## config.mk

```make
export PLATFORM = asap7
export DESIGN_NAME = fifo_wptr_full
export DESIGN_NICKNAME = d
export VERILOG_FILES = /design/src/rtl/fifo_pkg.sv /design/src/rtl/fifo_wptr_full_sync_2ff.sv /design/src/rtl/fifo_wptr_full.sv
export SDC_FILE = /design/constraint.sdc
export NUM_CORES = 1
export LEC_CHECK = 0
export BUFFER_PORTS_ARGS = -buffer_cell BUFx4_ASAP7_75t_R
export CAP_MARGIN = 10
export CORE_MARGIN = 3
export CORE_UTILIZATION = 30
export CORNER = BC
export CTS_BUF_LIST = BUFx8_ASAP7_75t_R
export CTS_CLUSTER_DIAMETER = 5
export CTS_CLUSTER_SIZE = 28
export DETAILED_ROUTE_END_ITERATION = 7
export GPL_TIMING_DRIVEN = 0
export SYNTH_ARGS = -nofsm -noshare
export SYNTH_HDL_FRONTEND = slang
export SYNTH_HIERARCHICAL = 1
export SYNTH_MINIMUM_KEEP_SIZE = 0
export SYNTH_SLANG_ARGS = --single-unit
export TNS_END_PERCENT = 1
```

## constraint.sdc

```tcl
# times in ps, capacitances in fF
create_clock -name wclk -period 280 [get_ports wclk]
set_clock_uncertainty 10 [all_clocks]
set_input_delay 70 -clock wclk [delete_from_list [all_inputs] [get_ports wclk]]
set_output_delay 70 -clock wclk [all_outputs]
set_load 3 [all_outputs]
```

## src/rtl/fifo_pkg.sv

```systemverilog
// -----------------------------------------------------------------------------
// fifo_pkg
// Shared helpers for the write-side and read-side controllers of the
// dual-clock FIFO.
//   depth_of  : number of memory slots for a given address width
//   bin2gray  : binary to reflected Gray code
//   gray2bin  : Gray to binary, XOR prefix running down from the MSB
// The converters work on a 32-bit container. Callers zero-extend narrower
// pointers; zero upper bits leave both conversions exact for the low bits.
// -----------------------------------------------------------------------------
package fifo_pkg;

   localparam int PTR_MAX_W = 32;

   function automatic int depth_of(input int asize);
      return 1 << asize;
   endfunction

   function automatic logic [PTR_MAX_W-1:0] bin2gray(input logic [PTR_MAX_W-1:0] b);
      return b ^ (b >> 1);
   endfunction

   function automatic logic [PTR_MAX_W-1:0] gray2bin(input logic [PTR_MAX_W-1:0] g);
      logic [PTR_MAX_W-1:0] b;
      b[PTR_MAX_W-1] = g[PTR_MAX_W-1];
      for (int i = PTR_MAX_W-2; i >= 0; i--) begin
         b[i] = b[i+1] ^ g[i];
      end
      return b;
   endfunction

endpackage

```

## src/rtl/fifo_wptr_full_sync_2ff.sv

```systemverilog
// -----------------------------------------------------------------------------
// sync_2ff
// Two-flop synchroniser for a multi-bit Gray-coded bus. Only one bit of the
// bus changes per source update, so each bit can be synchronised on its own.
// Ports:
//   i_clk    destination clock
//   i_rst_n  asynchronous active-low reset, both stages clear to 0
//   i_d      bus from the foreign clock domain
//   o_q      bus after two destination-clock flops
// -----------------------------------------------------------------------------
module sync_2ff #(
   parameter int WIDTH = 5
) (
   input  logic             i_clk,
   input  logic             i_rst_n,
   input  logic [WIDTH-1:0] i_d,
   output logic [WIDTH-1:0] o_q
);

   logic [WIDTH-1:0] r_q1;
   logic [WIDTH-1:0] r_q2;

   always_ff @(posedge i_clk or negedge i_rst_n) begin
      if (!i_rst_n) begin
         r_q1 <= '0;
         r_q2 <= '0;
      end else begin
         r_q1 <= i_d;
         r_q2 <= r_q1;
      end
   end

   assign o_q = r_q2;

endmodule

```

## src/rtl/fifo_wptr_full.sv

```systemverilog
// -----------------------------------------------------------------------------
// fifo_wptr_full
// Write-side controller of the dual-clock FIFO. Owns the binary/Gray write
// pointer, synchronises the read-side Gray pointer into wclk and produces the
// registered full, almost-full and free-slot outputs.
// Ports:
//   wclk          write clock
//   wrst_n        asynchronous active-low reset (deassert synchronously)
//   winc          write request from the producer
//   rptr_gray     Gray read pointer from the read domain (asynchronous)
//   waddr         memory write address (low ASIZE bits of the binary pointer)
//   wclk_en       memory write enable, winc & ~wfull
//   wptr_gray     registered Gray write pointer, to the read domain
//   wfull         registered full flag
//   walmost_full  registered, set when free slots <= AF_LEVEL
//   wfree_cnt     registered free slot count, 0..DEPTH
//   woverflow     sticky write-while-full flag, present only when the
//                 macro WPTR_OVERFLOW_FLAG_EN is defined
// -----------------------------------------------------------------------------
module fifo_wptr_full
   import fifo_pkg::*;
#(
   parameter int DSIZE    = 6,
   parameter int ASIZE    = 4,
   parameter int AF_LEVEL = 2
) (
   input  logic             wclk,
   input  logic             wrst_n,
   input  logic             winc,
   input  logic [ASIZE:0]   rptr_gray,
   output logic [ASIZE-1:0] waddr,
   output logic             wclk_en,
   output logic [ASIZE:0]   wptr_gray,
   output logic             wfull,
   output logic             walmost_full,
   output logic [ASIZE:0]   wfree_cnt
`ifdef WPTR_OVERFLOW_FLAG_EN
   ,
   output logic             woverflow
`endif
);

   localparam int             DEPTH   = depth_of(ASIZE);
   localparam logic [ASIZE:0] DEPTH_W = (ASIZE+1)'(DEPTH);
   localparam logic [ASIZE:0] AF_W    = (ASIZE+1)'(AF_LEVEL);

   // DSIZE only documents the width of the memory this block addresses.
   if (ASIZE < 2 || AF_LEVEL <= 0 || AF_LEVEL >= DEPTH || DSIZE < 1) begin : g_bad_param
      $error("fifo_wptr_full: illegal parameter set");
   end

   logic [ASIZE:0] r_wbin;
   logic [ASIZE:0] r_wgray;
   logic           r_wfull;
   logic           r_walmost_full;
   logic [ASIZE:0] r_wfree_cnt;

   logic [ASIZE:0] w_rq2;
   logic           w_accept;
   logic [ASIZE:0] w_wbin_next;
   logic [ASIZE:0] w_wgray_next;
   logic [ASIZE:0] w_full_gray;
   logic           w_wfull_next;
   logic [ASIZE:0] w_rbin;
   logic [ASIZE:0] w_used_next;
   logic [ASIZE:0] w_free_next;
   logic           w_af_next;

   sync_2ff #(
      .WIDTH(ASIZE+1)
   ) u_rptr_sync (
      .i_clk   (wclk),
      .i_rst_n (wrst_n),
      .i_d     (rptr_gray),
      .o_q     (w_rq2)
   );

   // Producer handshake: winc acts as valid and ~wfull as ready. A write is
   // taken on every wclk edge where both hold; winc while full is dropped and
   // the producer must not expect it to be retried.
   assign w_accept     = winc & ~r_wfull;
   assign w_wbin_next  = r_wbin + {{ASIZE{1'b0}}, w_accept};
   assign w_wgray_next = (ASIZE+1)'(bin2gray(32'(w_wbin_next)));

   // Full when the write pointer is exactly one lap ahead of the read pointer:
   // in Gray code that is the read pointer with its two MSBs inverted.
   assign w_full_gray  = {~w_rq2[ASIZE:ASIZE-1], w_rq2[ASIZE-2:0]};
   assign w_wfull_next = (w_wgray_next == w_full_gray);

   // Occupancy uses the synchronised (stale) read pointer, so the free count
   // can only under-report, never over-report.
   assign w_rbin      = (ASIZE+1)'(gray2bin(32'(w_rq2)));
   assign w_used_next = w_wbin_next - w_rbin;
   assign w_free_next = DEPTH_W - w_used_next;
   assign w_af_next   = (w_free_next <= AF_W);

   always_ff @(posedge wclk or negedge wrst_n) begin
      if (!wrst_n) begin
         r_wbin         <= '0;
         r_wgray        <= '0;
         r_wfull        <= 1'b0;
         r_walmost_full <= 1'b0;
         r_wfree_cnt    <= DEPTH_W;
      end else begin
         r_wbin         <= w_wbin_next;
         r_wgray        <= w_wgray_next;
         r_wfull        <= w_wfull_next;
         r_walmost_full <= w_af_next;
         r_wfree_cnt    <= w_free_next;
      end
   end

`ifdef WPTR_OVERFLOW_FLAG_EN
   logic r_woverflow;

   always_ff @(posedge wclk or negedge wrst_n) begin
      if (!wrst_n) begin
         r_woverflow <= 1'b0;
      end else if (winc && r_wfull) begin
         r_woverflow <= 1'b1;
      end
   end

   assign woverflow = r_woverflow;
`endif

   assign waddr        = r_wbin[ASIZE-1:0];
   assign wclk_en      = w_accept;
   assign wptr_gray    = r_wgray;
   assign wfull        = r_wfull;
   assign walmost_full = r_walmost_full;
   assign wfree_cnt    = r_wfree_cnt;

endmodule

```

==> results.json, run 1 <==
{
  "yosys_warnings": 33,
  "drt_first_iter_violations": 41,
  "drcViolationCount": 0,
  "pre_cts_ws_ps": -15.1,
  "peakVddDrop_v": 0.00715,
  "crit_type": "reg -> reg",
  "min_path_type": "reg -> reg",
  "dieArea_um2": 200,
  "end_kind": "register",
  "area_growth_pct": 29.6,
  "period_minus_slack_ps": 267,
  "vias": 1063,
  "grt_pass1_vias": 1026,
  "cts_setup_buffers": 0,
  "grt_max_degree": 27,
  "arrival_ps": 280,
  "fin_ws_ps": 12.7,
  "syn-cell-area_um2": 19.9,
  "ys_ff_latch": 26,
  "cts_max_path_buffers": 2,
  "place_hpwl_um": 259,
  "grt_setup_unrepaired": "no",
  "ant_nets": 0,
  "r2r_setup_slack_ps": 13,
  "clkTransAtPathRegs_ps": 13,
  "timing.final.crit_share_pct": 95.5,
  "net-switching-power_w": 0.000324,
  "hold_buffers": 0,
  "numPortBuffers": 24,
  "cts_resized": 0,
  "swShare_pct": 35.7,
  "p_per_area_mw_per_mm2": 35200,
  "htreeDepth": 1,
  "path_max_fanout": 5,
  "worst_pin_slew_ps": 50.9,
  "core_area_um2": 63.4,
  "gp_congestion": 0.493,
  "max-slew-margin-rel_pct": 84.1,
  "gr-total-overflow": 0,
  "seq_power_share_pct": 25.5,
  "ctsRootBufferMaster": "BUFx8",
  "slew_viol_final": 0,
  "clk_latency_ps": 35,
  "p_comb_share_pct": 62.8,
  "required_ps": 293,
  "p_int_w": 0.000584,
  "chipWidth_um": 14.1,
  "power.leakage_nw": 13.1,
  "yosysUniqueCellTypes": 28,
  "drive_gt1_share_pct": 45.3,
  "cts_tree": "done",
  "clock-sinks": 26,
  "wl_per_cell_um": 1.27,
  "wl_um": 293,
  "final-setup-viol-count": 0,
  "synthCells": 120,
  "design_area_um2": 25.8,
  "chipHeight_um": 14.1,
  "start_util_pct": 31.4,
  "seq_area_frac_synth_pct": 49.5,
  "max-cap-violations": 0,
  "ios": 25,
  "finalHoldViolCount": 0,
  "p_clk_share_pct": 11.7,
  "diodes": 0,
  "nets": 182,
  "place_area_um2": 25.1,
  "drt_pre_antenna_iters": 2,
  "cts-buffers-inserted": 3,
  "grt_pass1_wl_um": 485,
  "rows": 29,
  "avgSynthCellArea_um2": 0.166,
  "critPathLaunchType": "register",
  "vias_per_cell": 4.62,
  "fmax_mhz": 3740,
  "grtUsageTotal_pct": 1.92,
  "status": "finished, final reports clean",
  "final_cell_mix": "DFFASRHQNx1, TIEHIx1, BUFx4"
}
-- cell type report --
cell class / count / area (µm²)
Clock buffer: 4 / 0.700
Fill cell: 324 / 37.6
Inverter: 30 / 1.69
Multi-Input combinational cell: 62 / 8.27
Sequential cell: 26 / 9.86
Tap cell: 58 / 1.69
Tie cell: 26 / 1.14
Timing Repair Buffer: 24 / 2.45
-- kinds of logic after synthesis --
logic type                 after synthesis  synth area share (%)
buffers and inverters                   30                  8.50
DFF                                     26                  49.5
and+or+nand+nor                         19                  9.89
AOI/OAI and AO/OA                       18                  11.1
xor gates and xnor gates                23                  18.9
other                                    2                 0.440
adders and majority gates                2                  1.68
-- metal layers --
layer  share of wire (%)  vias up  wire length, µm  global-route usage [%]
M7                     0        -                0                       0
M6                     0        0                0                       0
M5                   2.0        0                6                   0.406
M4                    17        9               51                    2.05
M3                    45       36              133                    3.67
M2                    34      583              101                    3.35
M1                     -      435                -                       -
-- Yosys cell counts --
cell type,number,area (µm²)
OA211x2,5,0.583
NOR3x1,1,0.160
NOR2x1,2,0.175
XOR2x2,4,0.642
XNOR2x1,5,0.875
AO21x1,2,0.175
NAND2x1,3,0.262
INVx3,10,0.729
OR3x1,2,0.175
MAJx2,1,0.131
INVx1,17,0.744
OA21x2,4,0.408
NAND2x2,1,0.146
AND2x2,2,0.175
OAI21x1,2,0.233
OA31x2,1,0.219
AOI21x1,2,0.233
INVx2,2,0.117
FAx1,1,0.204
XNOR2x2,14,2.25
AND5x1,1,0.117
AND3x4,1,0.204
OR2x2,4,0.350
OR4x1,2,0.204
DFFASRHQNx1,26,9.86
AOI211x1,2,0.350
INVx5,1,0.102
TIEHIx1,2,0.0875
-- power groups by stage --
stage	Sequential, W	Combinational [W]	Clock (W)
after floorplan	0.000233	0.000465	0
after global placement	0.000234	0.000579	0
after detailed placement	0.000235	0.000580	0
after CTS	0.000232	0.000581	0.000108
after global routing	0.000234	0.000600	0.000112
final	0.000231	0.000571	0.000106
-- worst paths after layout --
kind	end	cells after the start	from
setup / recovery	walmost_full$_DFF_PN0_	9	u_rptr_sync/o_q[3]$_DFF_PN0_
hold / removal	u_rptr_sync/o_q[0]$_DFF_PN0_	1	u_rptr_sync/r_q1[0]$_DFF_PN0_
setup reg to reg	walmost_full$_DFF_PN0_	9	u_rptr_sync/o_q[3]$_DFF_PN0_
hold reg to reg	u_rptr_sync/o_q[0]$_DFF_PN0_	1	u_rptr_sync/r_q1[0]$_DFF_PN0_
max in group asynchronous	wfree_cnt[4]$_DFF_PN1_	1	wrst_n
min in group asynchronous	u_rptr_sync/r_q1[3]$_DFF_PN0_	1	wrst_n
-- critical path, cell delays in order, from the launching register on --
cell and delay, ps:
DFFASRHQNx1 45, INVx3 12, XNOR2x1 20, XNOR2x1 24, XNOR2x2 35, OAI21x1 18, NAND2x1 12, FAx1 48
INVx1 10, OA211x2 20
-- flip-flops by register name, indices dropped and copies added, names as in the netlist --
name / flops
wfull: 1
wfree_cnt: 5
r_wbin: 5
u_rptr_sync/o_q: 5
wptr_gray: 4
walmost_full: 1
u_rptr_sync/r_q1: 5
-- metrics by stage --
stage                     hold slack (ps)  cells  power (W)  utilization, %  TNS, ps
after floorplan                      24.3    144   0.000697               -        0
after detailed placement             24.4    226   0.000815            39.6    -15.1
final                                24.6    230   0.000909            40.7        0
after CTS                            24.6    230   0.000921            40.7        0
after global placement               24.3    226   0.000813            39.6    -14.9
after global routing                 25.3    230   0.000946            40.7        0
(Power assumes the default switching activity.)
==> run 2, diff against run 1 <==
- CELL_PAD_IN_SITES_DETAIL_PLACEMENT: unset -> 0
- CELL_PAD_IN_SITES_GLOBAL_PLACEMENT: unset -> 1
- PLACE_DENSITY_LB_ADDON: unset -> 0.1
==> run 2 against run 1 <==
Die area did not move. Flip-flop and latch count unchanged. Hold slack got worse by 2.8 ps. Register-to-register slack hardly changed. Highest routed layer unchanged. Critical path depth unchanged. Core utilization shrank 0.28 points. Largest cell class unchanged. Sequential power about the same.
==> results.json, run 2 (synthesis gave the netlist of run 1 again) <==
{
  "drt_pre_antenna_iters": 4,
  "core_area_um2": 63.4,
  "area_growth_pct": 28.7,
  "hp-start": "u_rptr_sync/r_q1[2]$_DFF_PN0_",
  "wl_m3_um": 168,
  "chipHeight_um": 14.1,
  "clkTransAtPathRegs_ps": 17,
  "critPathLaunch": "u_rptr_sync/o_q[4]$_DFF_PN0_",
  "grt_setup_unrepaired": "no",
  "fin_util_pct": 40.4,
  "end_kind": "register",
  "r2r_setup_slack_ps": 12,
  "start_util_pct": 31.4,
  "final_cell_mix": "DFFASRHQNx1, TIEHIx1, BUFx4",
  "wl_per_cell_um": 1.47,
  "ff2ff_path_depth": 9,
  "path_max_fanout": 5,
  "clk_latency_ps": 36,
  "cts_max_path_buffers": 2,
  "required_ps": 292,
  "slew_viol_final": 0,
  "finalHoldViolCount": 0,
  "ctsRootBufferMaster": "BUFx8",
  "min_path_type": "reg -> reg",
  "critical_path.endpoint": "walmost_full$_DFF_PN0_",
  "diodes": 0,
  "cts_setup_buffers": 0,
  "hold_buffers": 0,
  "final-setup-viol-count": 0,
  "rows": 29,
  "fill_cells": 329,
  "seq_power_share_pct": 25.9,
  "htreeDepth": 1,
  "grt_pass1_vias": 1090,
  "wl_um": 336,
  "cts_resized": 0,
  "worst_pin_slew_ps": 52.6,
  "swShare_pct": 36.6,
  "timing.final.crit_share_pct": 95.8,
  "grt_max_degree": 27,
  "max-slew-margin-rel_pct": 83.6,
  "critPathLaunchType": "register",
  "nets": 182,
  "fmax_mhz": 3730,
  "vias_per_cell": 4.69,
  "place_hpwl_um": 283,
  "peakVddDrop_v": 0.00505,
  "drt_first_iter_violations": 15,
  "period_minus_slack_ps": 268,
  "grtUsageTotal_pct": 2.16,
  "net-switching-power_w": 0.000328,
  "dieArea_um2": 200,
  "chipWidth_um": 14.1,
  "r2r-end": "walmost_full$_DFF_PN0_",
  "vias": 1075,
  "p_comb_share_pct": 63.9,
  "clock-sinks": 26,
  "max-cap-violations": 0,
  "status": "finished, final reports clean",
  "ant_nets": 0,
  "arrival_ps": 281,
  "grt_pass1_wl_um": 534,
  "numPortBuffers": 24,
  "drive_gt1_share_pct": 45.0,
  "gr-total-overflow": 0,
  "wl_m4_um": 33,
  "gp_congestion": 0.499,
  "m2Wirelength_um": 120,
  "power.leakage_nw": 13.0,
  "p_clk_share_pct": 10.2,
  "cts_tree": "done",
  "p_per_area_mw_per_mm2": 35000,
  "crit_type": "reg -> reg",
  "timing.rr.start": "u_rptr_sync/o_q[4]$_DFF_PN0_",
  "drcViolationCount": 0,
  "ios": 25,
  "cts-buffers-inserted": 3,
  "p_int_w": 0.000568,
  "p_total_w": 0.000896
}
run 2: cell count changes in the layout (fill, tap and decap cells not counted):
cell,before,now
BUFx8,4,3
run 2: stage by stage:
step	hold WS, ps	TNS (ps)	instances	area [µm²]	setup slack (ps)
floorplan	24.3	0	144	21.0	13.2
global placement	24.3	-16.0	226	25.1	-16.0
detailed placement	24.6	-16.1	226	25.1	-16.1
CTS	23.8	0	229	25.6	10.4
global route	23.6	0	229	25.6	2.35
finish	21.8	0	229	25.6	11.8
run 2: routing by layer:
layer	vias to the layer above	GRT usage (%)	share of wire, %
M3	36	4.27	50
M5	0	0.892	4.5
M1	432	-	-
M4	16	1.66	9.8
M2	591	3.80	36
M7	-	0	0
M6	0	0	0
run 2: worst min path at each step:
| stage | endpoint | slack [ps] | cells after the start |
|---|---|---|---|
| detailed placement | u_rptr_sync/o_q[2]$_DFF_PN0_ | 25 | 1 |
| global placement | u_rptr_sync/o_q[3]$_DFF_PN0_ | 24 | 1 |
| finish | u_rptr_sync/o_q[2]$_DFF_PN0_ | 22 | 1 |
| floorplan | u_rptr_sync/o_q[0]$_DFF_PN0_ | 24 | 1 |
| global route | u_rptr_sync/o_q[2]$_DFF_PN0_ | 24 | 1 |
| CTS | u_rptr_sync/o_q[2]$_DFF_PN0_ | 24 | 1 |
run 2: worst max-delay path: stages (launching register included):
cell and delay [ps]:
DFFASRHQNx1 45, INVx3 11, XNOR2x1 21, XNOR2x1 24
XNOR2x2 35, OAI21x1 18, NAND2x1 12, FAx1 47
INVx1 10, OA211x2 20
run 2: area by class of cell:
type,count,area [µm²],area share (%)
Clock buffer,3,0.525,2.05
Inverter,30,1.69,6.60
Multi-Input combinational cell,62,8.27,32.3
Sequential cell,26,9.86,38.5
Tap cell,58,1.69,6.60
Tie cell,26,1.14,4.44
Timing Repair Buffer,24,2.45,9.56
run 2: power groups by stage:
| stage | Clock (W) | Combinational (W) | Sequential (W) |
|---|---|---|---|
| finish | 0.0000917 | 0.000573 | 0.000232 |
| global route | 0.0000979 | 0.000604 | 0.000235 |
| CTS | 0.0000949 | 0.000583 | 0.000233 |
| detailed placement | 0 | 0.000582 | 0.000236 |
| global placement | 0 | 0.000581 | 0.000235 |
| floorplan | 0 | 0.000465 | 0.000233 |
==> run 3, diff against run 2 <==
- clock period: 280 -> 270 ps (I/O delays scaled with it)
==> run 3 against run 2 <==
Die area stayed put. Clock power is 3.7% higher. Sequential share of layout area is 0.52 points lower. Hold slack improved by 0.28 ps. Critical path type unchanged. Critical endpoint unchanged.
==> results.json, run 3 (synthesis gave the netlist of run 1 again) <==
{
  "status": "finished, final reports clean",
  "clkTransAtPathRegs_ps": 17,
  "core_area_um2": 63.4,
  "htreeDepth": 1,
  "vias_per_cell": 4.69,
  "gr-total-overflow": 0,
  "place_area_um2": 25.1,
  "crit_type": "reg -> reg",
  "cts-buffers-inserted": 3,
  "ios": 25,
  "grt_max_degree": 27,
  "end_kind": "register",
  "power.leakage_nw": 13.2,
  "design_area_um2": 26.0,
  "ant_nets": 0,
  "hold_buffers": 0,
  "fin_setup_tns_ps": 0,
  "fmax_mhz": 3860,
  "ctsRootBufferMaster": "BUFx8",
  "finalHoldViolCount": 0,
  "dieArea_um2": 200,
  "final-setup-viol-count": 0,
  "arrival_ps": 271,
  "peakVddDrop_v": 0.00547,
  "p_per_area_mw_per_mm2": 36300,
  "grt_pass1_wl_um": 534,
  "required_ps": 282,
  "cts_setup_buffers": 0,
  "multi_input_area_um2": 8.27,
  "wl_um": 340,
  "place_hpwl_um": 283,
  "start_util_pct": 31.4,
  "grtUsageTotal_pct": 2.16,
  "nets": 186,
  "drt_first_iter_violations": 13,
  "drive_gt1_share_pct": 46.3,
  "numPortBuffers": 24,
  "grt_pass1_vias": 1090,
  "cts_tree": "done",
  "critPathLaunchType": "register",
  "wl_per_cell_um": 1.46,
  "min_path_type": "reg -> reg",
  "chipWidth_um": 14.1,
  "max-slew-margin-rel_pct": 83.6,
  "clk_latency_ps": 36,
  "timing.final.crit_share_pct": 95.8,
  "area_growth_pct": 30.5,
  "clock-sinks": 26,
  "chipHeight_um": 14.1,
  "timing.hold.ws_ps": 22.1,
  "period_minus_slack_ps": 259,
  "max-cap-violations": 0,
  "seq_area_um2": 9.86,
  "rows": 29,
  "slew_viol_final": 0,
  "path_max_fanout": 4,
  "grt_setup_unrepaired": "no",
  "worst_pin_slew_ps": 52.6,
  "diodes": 0,
  "drt_pre_antenna_iters": 4,
  "cts_resized": 0,
  "drcViolationCount": 0,
  "gp_congestion": 0.499,
  "cts_max_path_buffers": 2,
  "fill_cells": 336,
  "vias": 1093,
  "final_cell_mix": "DFFASRHQNx1, TIEHIx1, BUFx4"
}
==> run 3: worst paths after layout <==
check / startpoint / slack [ps] / end / depth (start not counted)
setup / recovery: u_rptr_sync/o_q[4]$_DFF_PN0_ / 11 / walmost_full$_DFF_PN0_ / 9
hold / removal: u_rptr_sync/r_q1[2]$_DFF_PN0_ / 22 / u_rptr_sync/o_q[2]$_DFF_PN0_ / 1
setup reg to reg: u_rptr_sync/o_q[4]$_DFF_PN0_ / 11 / walmost_full$_DFF_PN0_ / 9
hold reg to reg: u_rptr_sync/r_q1[2]$_DFF_PN0_ / 22 / u_rptr_sync/o_q[2]$_DFF_PN0_ / 1
max in group asynchronous: wrst_n / 196 / wfree_cnt[4]$_DFF_PN1_ / 1
min in group asynchronous: wrst_n / 28 / wptr_gray[0]$_DFF_PN0_ / 1
==> run 3: critical path, cell delays in order (launching register included) <==
cell,delay [ps]
DFFASRHQNx1,45
INVx3,11
XNOR2x1,20
XNOR2x1,23
XNOR2x2,33
OAI21x1,16
NAND2x1,12
FAx1,44
INVx1,10
OA211x2,20
==> run 3: power by group <==
group          leakage (nW)  internal, W  switching, W
clock network         0.457    0.0000507     0.0000444
logic                  9.70     0.000339      0.000268
registers              3.07     0.000210     0.0000306
total                  13.2     0.000599      0.000343
==> run 3: area by class of cell <==
| class | instances | area share [%] |
|---|---|---|
| Clock buffer | 3 | 2.02 |
| Timing Repair Buffer | 28 | 10.8 |
| Sequential cell | 26 | 38.0 |
| Multi-Input combinational cell | 62 | 31.8 |
| Tie cell | 26 | 4.38 |
| Inverter | 30 | 6.51 |
| Tap cell | 58 | 6.51 |
==> run 3: stage by stage <==
step                      power [W]  utilization [%]  std cells  setup WS (ps)
after detailed placement   0.000849             39.6        226          -23.6
after global placement     0.000846             39.6        226          -23.5
final                      0.000942             40.9        233           11.2
after floorplan            0.000723                -        144           5.71
after CTS                  0.000944             40.4        229          0.403
after global routing       0.000984             40.9        233          0.927
==> run 3: layer usage <==
metal | up-vias | global-route usage (%) | routed length, µm | share of wire [%]
M1 | 441 | - | - | -
M2 | 602 | 3.80 | 121 | 36
M3 | 34 | 4.27 | 170 | 50
M4 | 16 | 1.66 | 32 | 9.4
M5 | 0 | 0.892 | 15 | 4.4
M6 | 0 | 0 | 0 | 0
M7 | - | 0 | 0 | 0
